File: src/rtl/spi_pkg.sv
// Shared SPI definitions: frame geometry, SCLK idle level and the Option<byte> bundle.
package spi_pkg;

  localparam int BITS_PER_FRAME = 8;
  localparam int SYNC_STAGES    = 2;

  localparam int unsigned DEFAULT_IDLE_TIMEOUT = 2048;

  // SCLK rests high between frames; spi_tx drives the same level when idle.
  localparam logic SCLK_IDLE = 1'b1;

  localparam logic TAG_SOME = 1'b0;
  localparam logic TAG_NONE = 1'b1;

  typedef logic [BITS_PER_FRAME-1:0] byte_t;

  typedef struct packed {
    logic  tag;
    byte_t data;
  } opt_byte_t;

  localparam opt_byte_t OPT_NONE = '{tag: TAG_NONE, data: '0};

  typedef struct packed {
    opt_byte_t received;
    logic      busy;
    logic      frame_error;
  } rx_out_t;

  function automatic opt_byte_t some(input byte_t d);
    return '{tag: TAG_SOME, data: d};
  endfunction

endpackage

File: src/rtl/spi_rx_edge_sync.sv
// Two-flop synchronisers for SCLK/MOSI plus the SCLK falling-edge detector.
module spi_rx_edge_sync
  import spi_pkg::*;
(
  input  logic _i_clk,
  input  logic _i_rst,
  input  logic sclk,
  input  logic mosi,
  output logic mosi_sync,
  output logic sclk_fall
);

  localparam int SETTLE_W = $clog2(SYNC_STAGES + 1);
  localparam logic [SETTLE_W-1:0] SETTLE_DONE = SETTLE_W'(SYNC_STAGES);

  logic [SYNC_STAGES-1:0] sclk_ff;
  logic [SYNC_STAGES-1:0] mosi_ff;
  logic                   sclk_prev;
  logic                   armed;
  logic [SETTLE_W-1:0]    settle_cnt;

  // Edges are only honoured once a genuine high SCLK has passed through the
  // synchroniser, so a pin held low across reset release cannot fake a fall.
  always_ff @(posedge _i_clk) begin
    // NOTE: non-blocking assignments let every flop sample the pre-edge value, forming a true shift chain.
    if (_i_rst) begin
      sclk_ff    <= {SYNC_STAGES{SCLK_IDLE}};
      mosi_ff    <= '0;
      sclk_prev  <= SCLK_IDLE;
      armed      <= 1'b0;
      settle_cnt <= '0;
    end else begin
      sclk_ff   <= {sclk_ff[SYNC_STAGES-2:0], sclk};
      mosi_ff   <= {mosi_ff[SYNC_STAGES-2:0], mosi};
      sclk_prev <= sclk_ff[SYNC_STAGES-1];
      if (settle_cnt != SETTLE_DONE) begin
        settle_cnt <= settle_cnt + 1'b1;
      end else if (sclk_ff[SYNC_STAGES-1]) begin
        armed <= 1'b1;
      end
    end
  end

  assign mosi_sync = mosi_ff[SYNC_STAGES-1];
  assign sclk_fall = armed & sclk_prev & ~sclk_ff[SYNC_STAGES-1];

endmodule

File: config.mk
export PLATFORM = asap7
export DESIGN_NAME = spi_rx_edge_sync
export DESIGN_NICKNAME = d
export VERILOG_FILES = /design/src/rtl/spi_pkg.sv /design/src/rtl/spi_rx_edge_sync.sv
export SDC_FILE = /design/constraint.sdc
export NUM_CORES = 1
export LEC_CHECK = 0
export BUFFER_PORTS_ARGS = -buffer_cell BUFx4_ASAP7_75t_R
export CELL_PAD_IN_SITES_DETAIL_PLACEMENT = 1
export CELL_PAD_IN_SITES_GLOBAL_PLACEMENT = 1
export CORE_AREA = 1.2 1.2 5.3 5.5
export CORNER = WC
export DETAILED_ROUTE_END_ITERATION = 12
export DIE_AREA = 0 0 6.5 6.7
export MAX_ROUTING_LAYER = M5
export PLACE_DENSITY_LB_ADDON = 0.05
export SLEW_MARGIN = 10
export SYNTH_ARGS = -nofsm -noshare
export SYNTH_HDL_FRONTEND = slang
export SYNTH_SLANG_ARGS = --single-unit
export TNS_END_PERCENT = 1
File: constraint.sdc
# times in ps, capacitances in fF
create_clock -name _i_clk -period 450 [get_ports _i_clk]
set_clock_uncertainty 5 [all_clocks]
set_input_delay 22.5 -clock _i_clk [delete_from_list [all_inputs] [get_ports _i_clk]]
set_output_delay 22.5 -clock _i_clk [all_outputs]
set_load 1 [all_outputs]
Yosys cells after proc, flatten, opt, wreduce, memory -nomap -nowiden
Index checks and enable logic that the tools add are counted.

Output and inout port bits: 2. Register bits after elaboration: 8. Logic and storage cells: 12.

Eq/ne operators: 1. Reduce and logical (&&, ||, !) cells: 1. Add/sub/neg operators: 1. Bitwise gates (word level): 4.

Operator list (number): 2-bit by 1-bit adder with 2-bit output (second input constant) (1); 1-bit bitwise AND (2); 2-bit != test (second input constant) (1); 1-bit inverter (2); 2-bit AND reduction (1).

Depth between registers and ports, before layout
Gate-level depths: netlist of run 1.

Depth after elaboration: 3. Gate-level depth with buffers: 2. Gate-level depth less buffers: 2.

Worst setup path after synthesis of run 1
OpenSTA, ideal clock, no wires.

Path type: register to register. Start point: reg settle_cnt[0]. End point: reg settle_cnt[1]. Stages on the path, launching flop included: 3. Path buffers: 0. Slack: 258.9 ps. Arrival: 158.0 ps. Setup time: 28.1 ps. Path through: DFFHQNx1 > XOR2x1 > AND2x2.

Cells in the longest elaborated chain, start to end: 1. Elaborated cells on any way between the ends: 2. Those cells by class: 1 x add/sub; 1 x eq/ne.

Ends and longest elaborated chain: start: declaration (line spi_rx_edge_sync.sv:20) `logic [SETTLE_W-1:0] settle_cnt;`; start signal: assignment (line spi_rx_edge_sync.sv:37) `settle_cnt <= settle_cnt + 1'b1;`; 2-bit by 1-bit adder with 2-bit output / 2-bit != test (equally long branches) (line spi_rx_edge_sync.sv:37, spi_rx_edge_sync.sv:36).

Parallel ways exist; a longest one is shown, timed or not. A chain may end at the register's enable or synchronous reset.

Final worst setup path of run 1
Start point: reg armed. End point: out sclk_fall.

Cells in the longest elaborated chain, start to end: 2.

Ends and longest elaborated chain: start: declaration (line spi_rx_edge_sync.sv:19) `logic armed;`; start signal: assignment (line spi_rx_edge_sync.sv:30) `armed <= 1'b0;`; start signal: assignment (line spi_rx_edge_sync.sv:39) `armed <= 1'b1;`; 1-bit bitwise AND (2 in series) (line spi_rx_edge_sync.sv:45) `assign sclk_fall = armed & sclk_prev & ~sclk_ff[SYNC_STAGES-1];`; end: declaration (line spi_rx_edge_sync.sv:10) `output logic sclk_fall`.

No other way between the ends.

==> flow_summary.yaml, run 1 <==
status:
  status: "completed"
run:
  cap_violations: 0
synthesis:
  syn_avg_cell_area_sq_um: 0.162
  synthSimpleGateAreaFrac: 0.237
  ys_seq_area_frac: 0.602
  synth_area_leaders: "DFFHQNx1 (60%), NOR2x1 (6.8%), AO31x2 (6.0%), AND2x2 (4.5%), NAND2x1 (4.5%)"
  syn_area_sq_um: 3.88
  ys_ff_latch: 8
  synthXorXnorAreaFrac: 0.0451
  synth_top_area_frac: 0.602
  synth_comb_area_leader: "simple AND/OR/NAND/NOR gates"
  synth_compound_area_frac: 0.0602
  syn-num-nets: 28
  synth_top_area_cell: "DFFHQNx1"
  yosys.area_share.adder: 0
  netlist_instances: 24
  ys_warn_count: 1
  synth.distinct_cells: 11
setup_path:
  crit_path_top_delay_cell: "DFFHQNx1"
  crit_path_start_kind: "flop"
  end_kind: "output pin"
  crit_type: "flop to output pin"
  worst-path-buf-inv: 2
  crit_path_cell_trace: "INVx1, AND3x1, BUFx4"
  slowest_delay_ps: 88
  required_ps: 423
  worstPathArrival_ps: 232
  critical-path-top-delay-family: "flip-flops"
  critPathMaxFanout: 2
routing:
  final_antenna_net_count: 0
  post-route-drc-count: 0
  drtPass1Iterations: 2
  viasPerCell: 3.17
  first_iter_violations: 4
  drt_wl_total_microns: 52
  avgRoutedWirePerCell_microns: 0.813
  num_vias: 203
place:
  placed_area_sq_um: 5.26
  hpwl_microns: 41.5
  dp_slack_ps: 252
  gp_congestion: 0.437
  portBuffers: 5
  dp_cells: 59
power_and_ir_drop:
  p_leak_uw: 0.0604
  fin_total_pwr_uw: 35.9
  power.density_nw_per_um2: 6380
  peakVddDrop_uv: 871
timing:
  setup_slack_ps: 190
  drv_slew: 0
  final-hold-violation-count: 0
  setup_violations: 0
  tightest_slew_ps: 64.6
  max_freq_ghz: 3.85
  period_share: 0.577
  rsz0062_at_grt: "no"
  period_minus_slack_ps: 260
  setup_tns_ps: 0
  slew-limit-headroom: 0.798
floorplanning:
  die_area_sq_um: 43.6
  start_util: 0.236
  die_h_microns: 6.70
  die_width_microns: 6.50
  core_area_sq_um: 16.4
  io_pins: 6
  std_cell_rows: 15
clock_tree:
  numCtsBuffers: 3
  clkTransAtPathRegs_ps: 24
  cts_setup_buffers: 0
  cts-htree-levels: 1
  cts_hold_buf: 1
  clk_latency_ps: 54
  root_buffer: "BUFx2"
  cts.path.max_buffers: 2
  cts_tree: "done"
  cts_num_sinks: 8
  ctsResizeCount: 0
final_layout:
  n_antenna_cell: 0
  stdcell_area_sq_um: 5.63
  drive_gt1_frac: 0.471
  synthToLayoutAreaGrowth_pct: 45.1
  nNetsFinal: 40
  fin_cells: 64
grt:
  grt_pass1_vias: 220
  grt_start_max_net_pins: 7
  grt_usage: 0.0277
  grt_pass1_wl_microns: 95
  overflow: 0
worst_hold_path:
  hp-class: "primary input to flop"
[layer usage]
metal,global-route usage,wire length [microns],vias up
M2,0.0394,23,95
M1,-,-,90
M3,0.0259,17,13
M5,0.0247,3,0
M4,0.0194,7,5
M7,-,0,-
M6,-,0,0
[synthesized netlist by cell type]
master    count
DFFHQNx1      8
INVx1         3
NOR2x1        3
AND2x2        2
NAND2x1       2
AND3x1        1
AND3x2        1
AO31x2        1
INVx4         1
OR2x4         1
XOR2x1        1
[registers in the layout, summed over array words and instances, names as in the netlist]
name and flops:
sclk_ff 2, mosi_ff 2, sclk_prev 1, armed 1, settle_cnt 2
[area by class of cell]
cell class,count,area [sq um]
multi-input cells,12,1.33
repair buffers,7,0.656
inverters,4,0.219
flip-flops and latches,8,2.33
clock buffers,3,0.219
well taps,30,0.875
fillers,101,10.8
[cells in the final DEF (no fill, tap or decap), drive strengths merged]
cell type and n:
NOR2 3, AND3 2, AND2 2, NAND2 2, AO31 1, OR2 1
XOR2 1, INV 4, DFFHQN 8, BUF 10
[kinds of logic (layout without fill, tap and decap cells)]
| kind of cell | after synthesis | in the layout |
|---|---|---|
| AO/OA/AOI/OAI | 1 | 1 |
| XOR/XNOR | 1 | 1 |
| AND/OR/NAND/NOR | 10 | 10 |
| buffers and inverters | 4 | 14 |
| flip-flops | 8 | 8 |
[worst register-to-register path: cells and delay by family, from the launching register on]
family / cells / stage delay [ps]
xor gates and xnor gates: 1 / 41
DFF: 1 / 98
and+or+nand+nor: 1 / 32
[worst paths after layout]
check                                                start                         end  slack, ps  cells after the start
worst max-delay path                    armed$_SDFFE_PP0P_                   sclk_fall        190                      3
worst min-delay path                                _i_rst       mosi_ff[1]$_SDFF_PP0_         14                      3
worst max register to register  settle_cnt[0]$_SDFFE_PP0P_  settle_cnt[1]$_SDFFE_PP0P_        260                      2
worst min register to register       sclk_ff[0]$_SDFF_PP1_       sclk_ff[1]$_SDFF_PP1_         63                      1
[through the flow]
step	hold slack, ps	util
floorplan	10.3	-
global placement	52.5	0.321
detailed placement	53.2	0.321
CTS	3.15	0.339
global route	12.3	0.343
finish	13.6	0.343
[power breakdown]
| part | internal, uW | switching [uW] | total [uW] | leakage, uW |
|---|---|---|---|---|
| clock | 5.29 | 5.39 | 10.7 | 0.00283 |
| combinational | 3.20 | 1.55 | 4.79 | 0.0336 |
| sequential | 18.9 | 1.50 | 20.4 | 0.0240 |
Note: power is estimated with default switching activity, not from simulation.
==> run 2, diff against run 1 <==
ABC_AREA = 1   (was not set)
clock period = 220 ps   (was 450 ps; I/O delays follow)
==> run 2 against run 1 <==
Compared with the run above:
- setup slack worse by 210 ps
- worst hold slack worse by 12 ps
- count of clock-buffer cells in the layout unchanged
- largest cell class unchanged
- clock power up 100%
- the flow now finishes with violations (setup timing)
- combinational power up 75%
- routed wire length unchanged
- cell area up 3.6%
==> flow_summary.yaml, run 2 <==
status:
  status: "finished with violations"
  violations: "setup timing"
timing:
  period_minus_slack_ps: 236
  holdWs_ps: 1.90
  setup_slack_ps: -16.4
  slew-limit-headroom: 0.782
  tightest_slew_ps: 69.7
  drv_slew: 0
  max_freq_ghz: 4.23
  period_share: 1.07
  setup_violations: 1
  final-hold-violation-count: 0
  setup_tns_ps: -16.4
  rsz0062_at_grt: "yes"
clock_tree:
  numCtsBuffers: 3
  cts_tree: "done"
  root_buffer: "BUFx2"
  clkTransAtPathRegs_ps: 23
  clk_latency_ps: 54
  cts-htree-levels: 1
  cts_num_sinks: 8
  cts.path.max_buffers: 2
final_layout:
  fillers: 107
  synthToLayoutAreaGrowth_pct: 54.4
  layout_commonest_cell: "BUFx2"
  n_antenna_cell: 0
  nNetsFinal: 44
  largestRegisters: "mosi_ff x2, sclk_ff x2, settle_cnt x2"
  final_cell_mix: "BUFx2 (9), DFFHQNx1 (8), BUFx4 (4), INVx1 (3), NAND2x1 (3)"
  drive_gt1_frac: 0.500
  stdcell_area_sq_um: 5.83
run:
  cap_violations: 0
synthesis:
  yosysMostFrequentCell: "DFFHQNx1"
  netlist_instances: 24
  synth_top_area_cell: "DFFHQNx1"
  ys_seq_area_frac: 0.618
  synth-main-ff-cell: "DFFHQNx1"
  synth_area_leaders: "DFFHQNx1 (62%), NAND2x1 (6.9%), AOI21x1 (6.2%), AND3x4 (5.4%), NOR2x1 (4.6%)"
  synth.distinct_cells: 11
  syn-num-nets: 28
  syn_area_sq_um: 3.78
  synthTopCellsByCount: "DFFHQNx1 (8), INVx1 (3), NAND2x1 (3)"
  ys_warn_count: 1
  async_reset_ff_frac: 0
  syn_avg_cell_area_sq_um: 0.157
  synth_top_area_frac: 0.618
  ys_ff_latch: 8
floorplanning:
  start_util: 0.230
  io_pins: 6
  die_area_sq_um: 43.6
  die_width_microns: 6.50
  std_cell_rows: 15
  core_area_sq_um: 16.4
  die_h_microns: 6.70
worst_hold_path:
  min_path_cells: 3
  hp-class: "primary input to flop"
setup_path:
  critPathMaxFanout: 2
  crit_type: "flop to output pin"
  end_kind: "output pin"
  required_ps: 204
  worstPathArrival_ps: 220
  crit_path_start_kind: "flop"
  reg2reg_depth: 4
  r2r_slack_ps: 20
power_and_ir_drop:
  swShare: 0.226
  comb_power_share: 0.122
  clkPwrFrac: 0.313
  p_int_uw: 53.0
  power_frac_seq: 0.565
  fin_total_pwr_uw: 68.6
  peakVddDrop_uv: 1560
  p_leak_uw: 0.0646
  switchingPower_uw: 15.5
  power.density_nw_per_um2: 11800
place:
  gp_congestion: 0.456
  placed_area_sq_um: 5.16
  portBuffers: 5
  dp_slack_ps: 27.9
  hpwl_microns: 39.9
routing:
  post-route-drc-count: 0
  m2_length_microns: 20
  final_antenna_net_count: 0
  viasPerCell: 3.32
  drt_wl_total_microns: 52
  wl_m3_microns: 21
  drtPass1Iterations: 1
  avgRoutedWirePerCell_microns: 0.765
  wl_m4_microns: 5
  first_iter_violations: 0
  num_vias: 226
grt:
  overflow: 0
  grt_usage: 0.0254
  grt_start_max_net_pins: 6
  grt_pass1_wl_microns: 92
  grt_pass1_vias: 244
run 2: cell types whose count changed after synthesis, sizes merged:
cell | previous run | this run
AND2 | 2 | 1
OA21 | 0 | 1
AOI21 | 0 | 2
NOR2 | 3 | 2
AO31 | 1 | 0
NAND2 | 2 | 3
XOR2 | 1 | 0
run 2: cell families (layout without fill, tap and decap cells):
kind of cell           Yosys count  count (layout)  share of synthesized area
AOI/OAI and AO/OA                3               3                     0.0888
and+or+nand+nor                  9               9                      0.239
buffers and inverters            4              18                     0.0541
DFF                              8               8                      0.618
run 2: path summary, 6_finish.rpt:
check	startpoint	to
hold reg to reg	sclk_ff[0]$_SDFF_PP1_	sclk_ff[1]$_SDFF_PP1_
setup reg to reg	sclk_ff[1]$_SDFF_PP1_	armed$_SDFFE_PP0P_
setup / recovery	armed$_SDFFE_PP0P_	sclk_fall
hold / removal	_i_rst	armed$_SDFFE_PP0P_
run 2: per-layer routing:
layer	part of all wire	vias up	GRT usage
M1	-	101	-
M2	0.38	110	0.0256
M3	0.40	9	0.0328
M4	0.096	6	0.0155
M5	0.077	0	0.0257
M6	0	0	-
M7	0	-	-
run 2: layout make-up:
type	instances	area [sq um]	area share
clock buffers	3	0.219	0.0375
inverters	4	0.204	0.0350
multi-input cells	12	1.24	0.213
flip-flops and latches	8	2.33	0.400
well taps	30	0.875	0.150
repair buffers	11	0.962	0.165
run 2: through the flow:
stage               instances   util
floorplan                  24      -
global placement           59  0.315
detailed placement         59  0.315
CTS                        67  0.351
global route               68  0.356
finish                     68  0.356
run 2: timing repair:
action | 4_1_cts | 5_1_grt
pin swaps | 0 | 0
setup buffers | 2 | 1
endpoints found under the setup margin | 1 | 1
hold endpoints to repair | 6 | 0
hold buffers | 3 | 0
gates resized for setup | 1 | 0
cloned | 0 | 0
run 2: power by group through the flow:
stage	logic, uW	clock network [uW]	registers, uW
after global routing	8.94	23.3	38.9
after detailed placement	6.52	0	40.0
final	8.38	21.5	38.7
after floorplan	4.30	0	39.8
after CTS	8.05	22.1	38.8
after global placement	6.43	0	39.9
run 2: worst max-delay path, stage by stage, from the launching register on:
cell and delay (ps):
DFFHQNx1 81, INVx1 19, AND3x1 39, BUFx4f 27
==> run 3, diff against run 2 <==
CELL_PAD_IN_SITES_DETAIL_PLACEMENT = 0   (was 1)
==> run 3 against run 2 <==
Compared with the run above:
- the flow still finishes with violations (setup timing)
- first-iteration DRC count up 2
- core utilization did not move
- sequential share of layout area did not move
- sequential power barely moved
- register-to-register slack is essentially flat
- clock power about the same
- combinational power is 1% lower
- critical path depth stayed put
- setup slack better by 2.9 ps
- highest routed layer unchanged
==> flow_summary.yaml, run 3 (synthesis gave the netlist of run 2 again) <==
routing:
  first_iter_violations: 2
  drt_wl_total_microns: 45
  drtPass1Iterations: 2
  post-route-drc-count: 0
  num_vias: 213
  wl_m4_microns: 6
  avgRoutedWirePerCell_microns: 0.662
  viasPerCell: 3.13
  m2_length_microns: 17
  wl_m3_microns: 17
  final_antenna_net_count: 0
setup_path:
  worstPathArrival_ps: 217
  required_ps: 204
  end_kind: "output pin"
  crit_path_start_kind: "flop"
  critical-path-top-delay-family: "flip-flops"
  critPathMaxFanout: 2
  crit_path_cell_trace: "INVx1, AND3x1, BUFx4f"
  crit_path_top_delay_cell: "DFFHQNx1"
  crit_type: "flop to output pin"
  slowest_delay_ps: 80
  worst-path-buf-inv: 2
power_and_ir_drop:
  power_frac_seq: 0.567
  peakVddDrop_uv: 2110
  p_leak_uw: 0.0646
  comb_power_share: 0.122
  clkPwrFrac: 0.311
  swShare: 0.222
  power.density_nw_per_um2: 11700
  p_int_uw: 53.0
  switchingPower_uw: 15.2
grt:
  overflow: 0
  grt_start_max_net_pins: 6
  grt_pass1_vias: 216
  grt_pass1_wl_microns: 75
  grt_usage: 0.0216
floorplanning:
  core_area_sq_um: 16.4
  die_area_sq_um: 43.6
  die_h_microns: 6.70
  io_pins: 6
  std_cell_rows: 15
  die_width_microns: 6.50
  start_util: 0.230
clock_tree:
  cts-htree-levels: 1
  cts_num_sinks: 8
  cts.path.max_buffers: 2
  clk_latency_ps: 53
  clkTransAtPathRegs_ps: 23
  root_buffer: "BUFx2"
  numCtsBuffers: 3
  cts_tree: "done"
timing:
  rsz0062_at_grt: "yes"
  final-hold-violation-count: 0
  period_minus_slack_ps: 233
  setup_violations: 1
  slew-limit-headroom: 0.786
  setup_slack_ps: -13.4
  drv_slew: 0
  max_freq_ghz: 4.28
  tightest_slew_ps: 68.5
  period_share: 1.06
final_layout:
  synthToLayoutAreaGrowth_pct: 54.4
  nNetsFinal: 44
  largestRegisters: "mosi_ff x2, sclk_ff x2, settle_cnt x2"
  n_antenna_cell: 0
  layout_commonest_cell: "BUFx2"
  final_cell_mix: "BUFx2 (9), DFFHQNx1 (8), BUFx4 (4), INVx1 (3), NAND2x1 (3)"
  fillers: 85
  drive_gt1_frac: 0.500
  stdcell_area_sq_um: 5.83
worst_hold_path:
  hp-class: "primary input to flop"
run:
  cap_violations: 0
place:
  dp_slack_ps: 28.2
  gp_congestion: 0.456
  placed_area_sq_um: 5.16
  portBuffers: 5
  hpwl_microns: 35.7
status:
  status: "finished with violations"
  violations: "setup timing"
run 3: worst paths after layout:
path	from	to	slack, ps	cells past startpoint
worst min-delay path	_i_rst	armed$_SDFFE_PP0P_	3	3
worst min register to register	sclk_ff[0]$_SDFF_PP1_	sclk_ff[1]$_SDFF_PP1_	63	1
worst max register to register	sclk_ff[1]$_SDFF_PP1_	armed$_SDFFE_PP0P_	21	4
worst max-delay path	armed$_SDFFE_PP0P_	sclk_fall	-13	3
run 3: metal layers:
metal	global-route usage	vias to the layer above	part of all wire
M1	-	101	-
M2	0.0222	99	0.38
M4	0.0184	5	0.13
M3	0.0252	8	0.38
M6	-	0	0
M5	0.0195	0	0.067
M7	-	-	0
run 3: worst min-delay path: stages:
cell and delay [ps]:
BUFx2 19, BUFx4 38, AOI21x1 14
run 3: area by class of cell:
type                       instances  area, sq um  area share
sequential                         8         2.33       0.400
multi-input combinational         12         1.24       0.213
timing repair buffer              11        0.962       0.165
tap                               30        0.875       0.150
clock buffer                       3        0.219      0.0375
inverter                           4        0.204      0.0350
run 3: repair_timing:
action,in CTS,in global routing
endpoints found under the hold margin,6,0
cloned,0,0
hold buffers,3,0
setup buffers,2,1
endpoints found under the setup margin,1,1
resized for setup,1,0
run 3: power by group through the flow:
stage               Combinational (uW)  Clock, uW  Sequential (uW)
global placement                  6.43          0             39.9
finish                            8.30       21.2             38.7
detailed placement                6.45          0             40.0
CTS                               7.99       21.8             38.7
floorplan                         4.30          0             39.8
global route                      8.80       23.7             38.8
run 3: per-stage QoR:
step	util	TNS, ps	cells	hold WS [ps]	power, uW
after floorplan	-	0	24	-2.68	44.1
after global placement	0.315	0	59	41.1	46.3
after detailed placement	0.315	0	59	41.4	46.4
after CTS	0.351	-14.5	67	2.91	68.5
after global routing	0.356	-25.4	68	1.16	71.3
final	0.356	-13.4	68	3.09	68.2
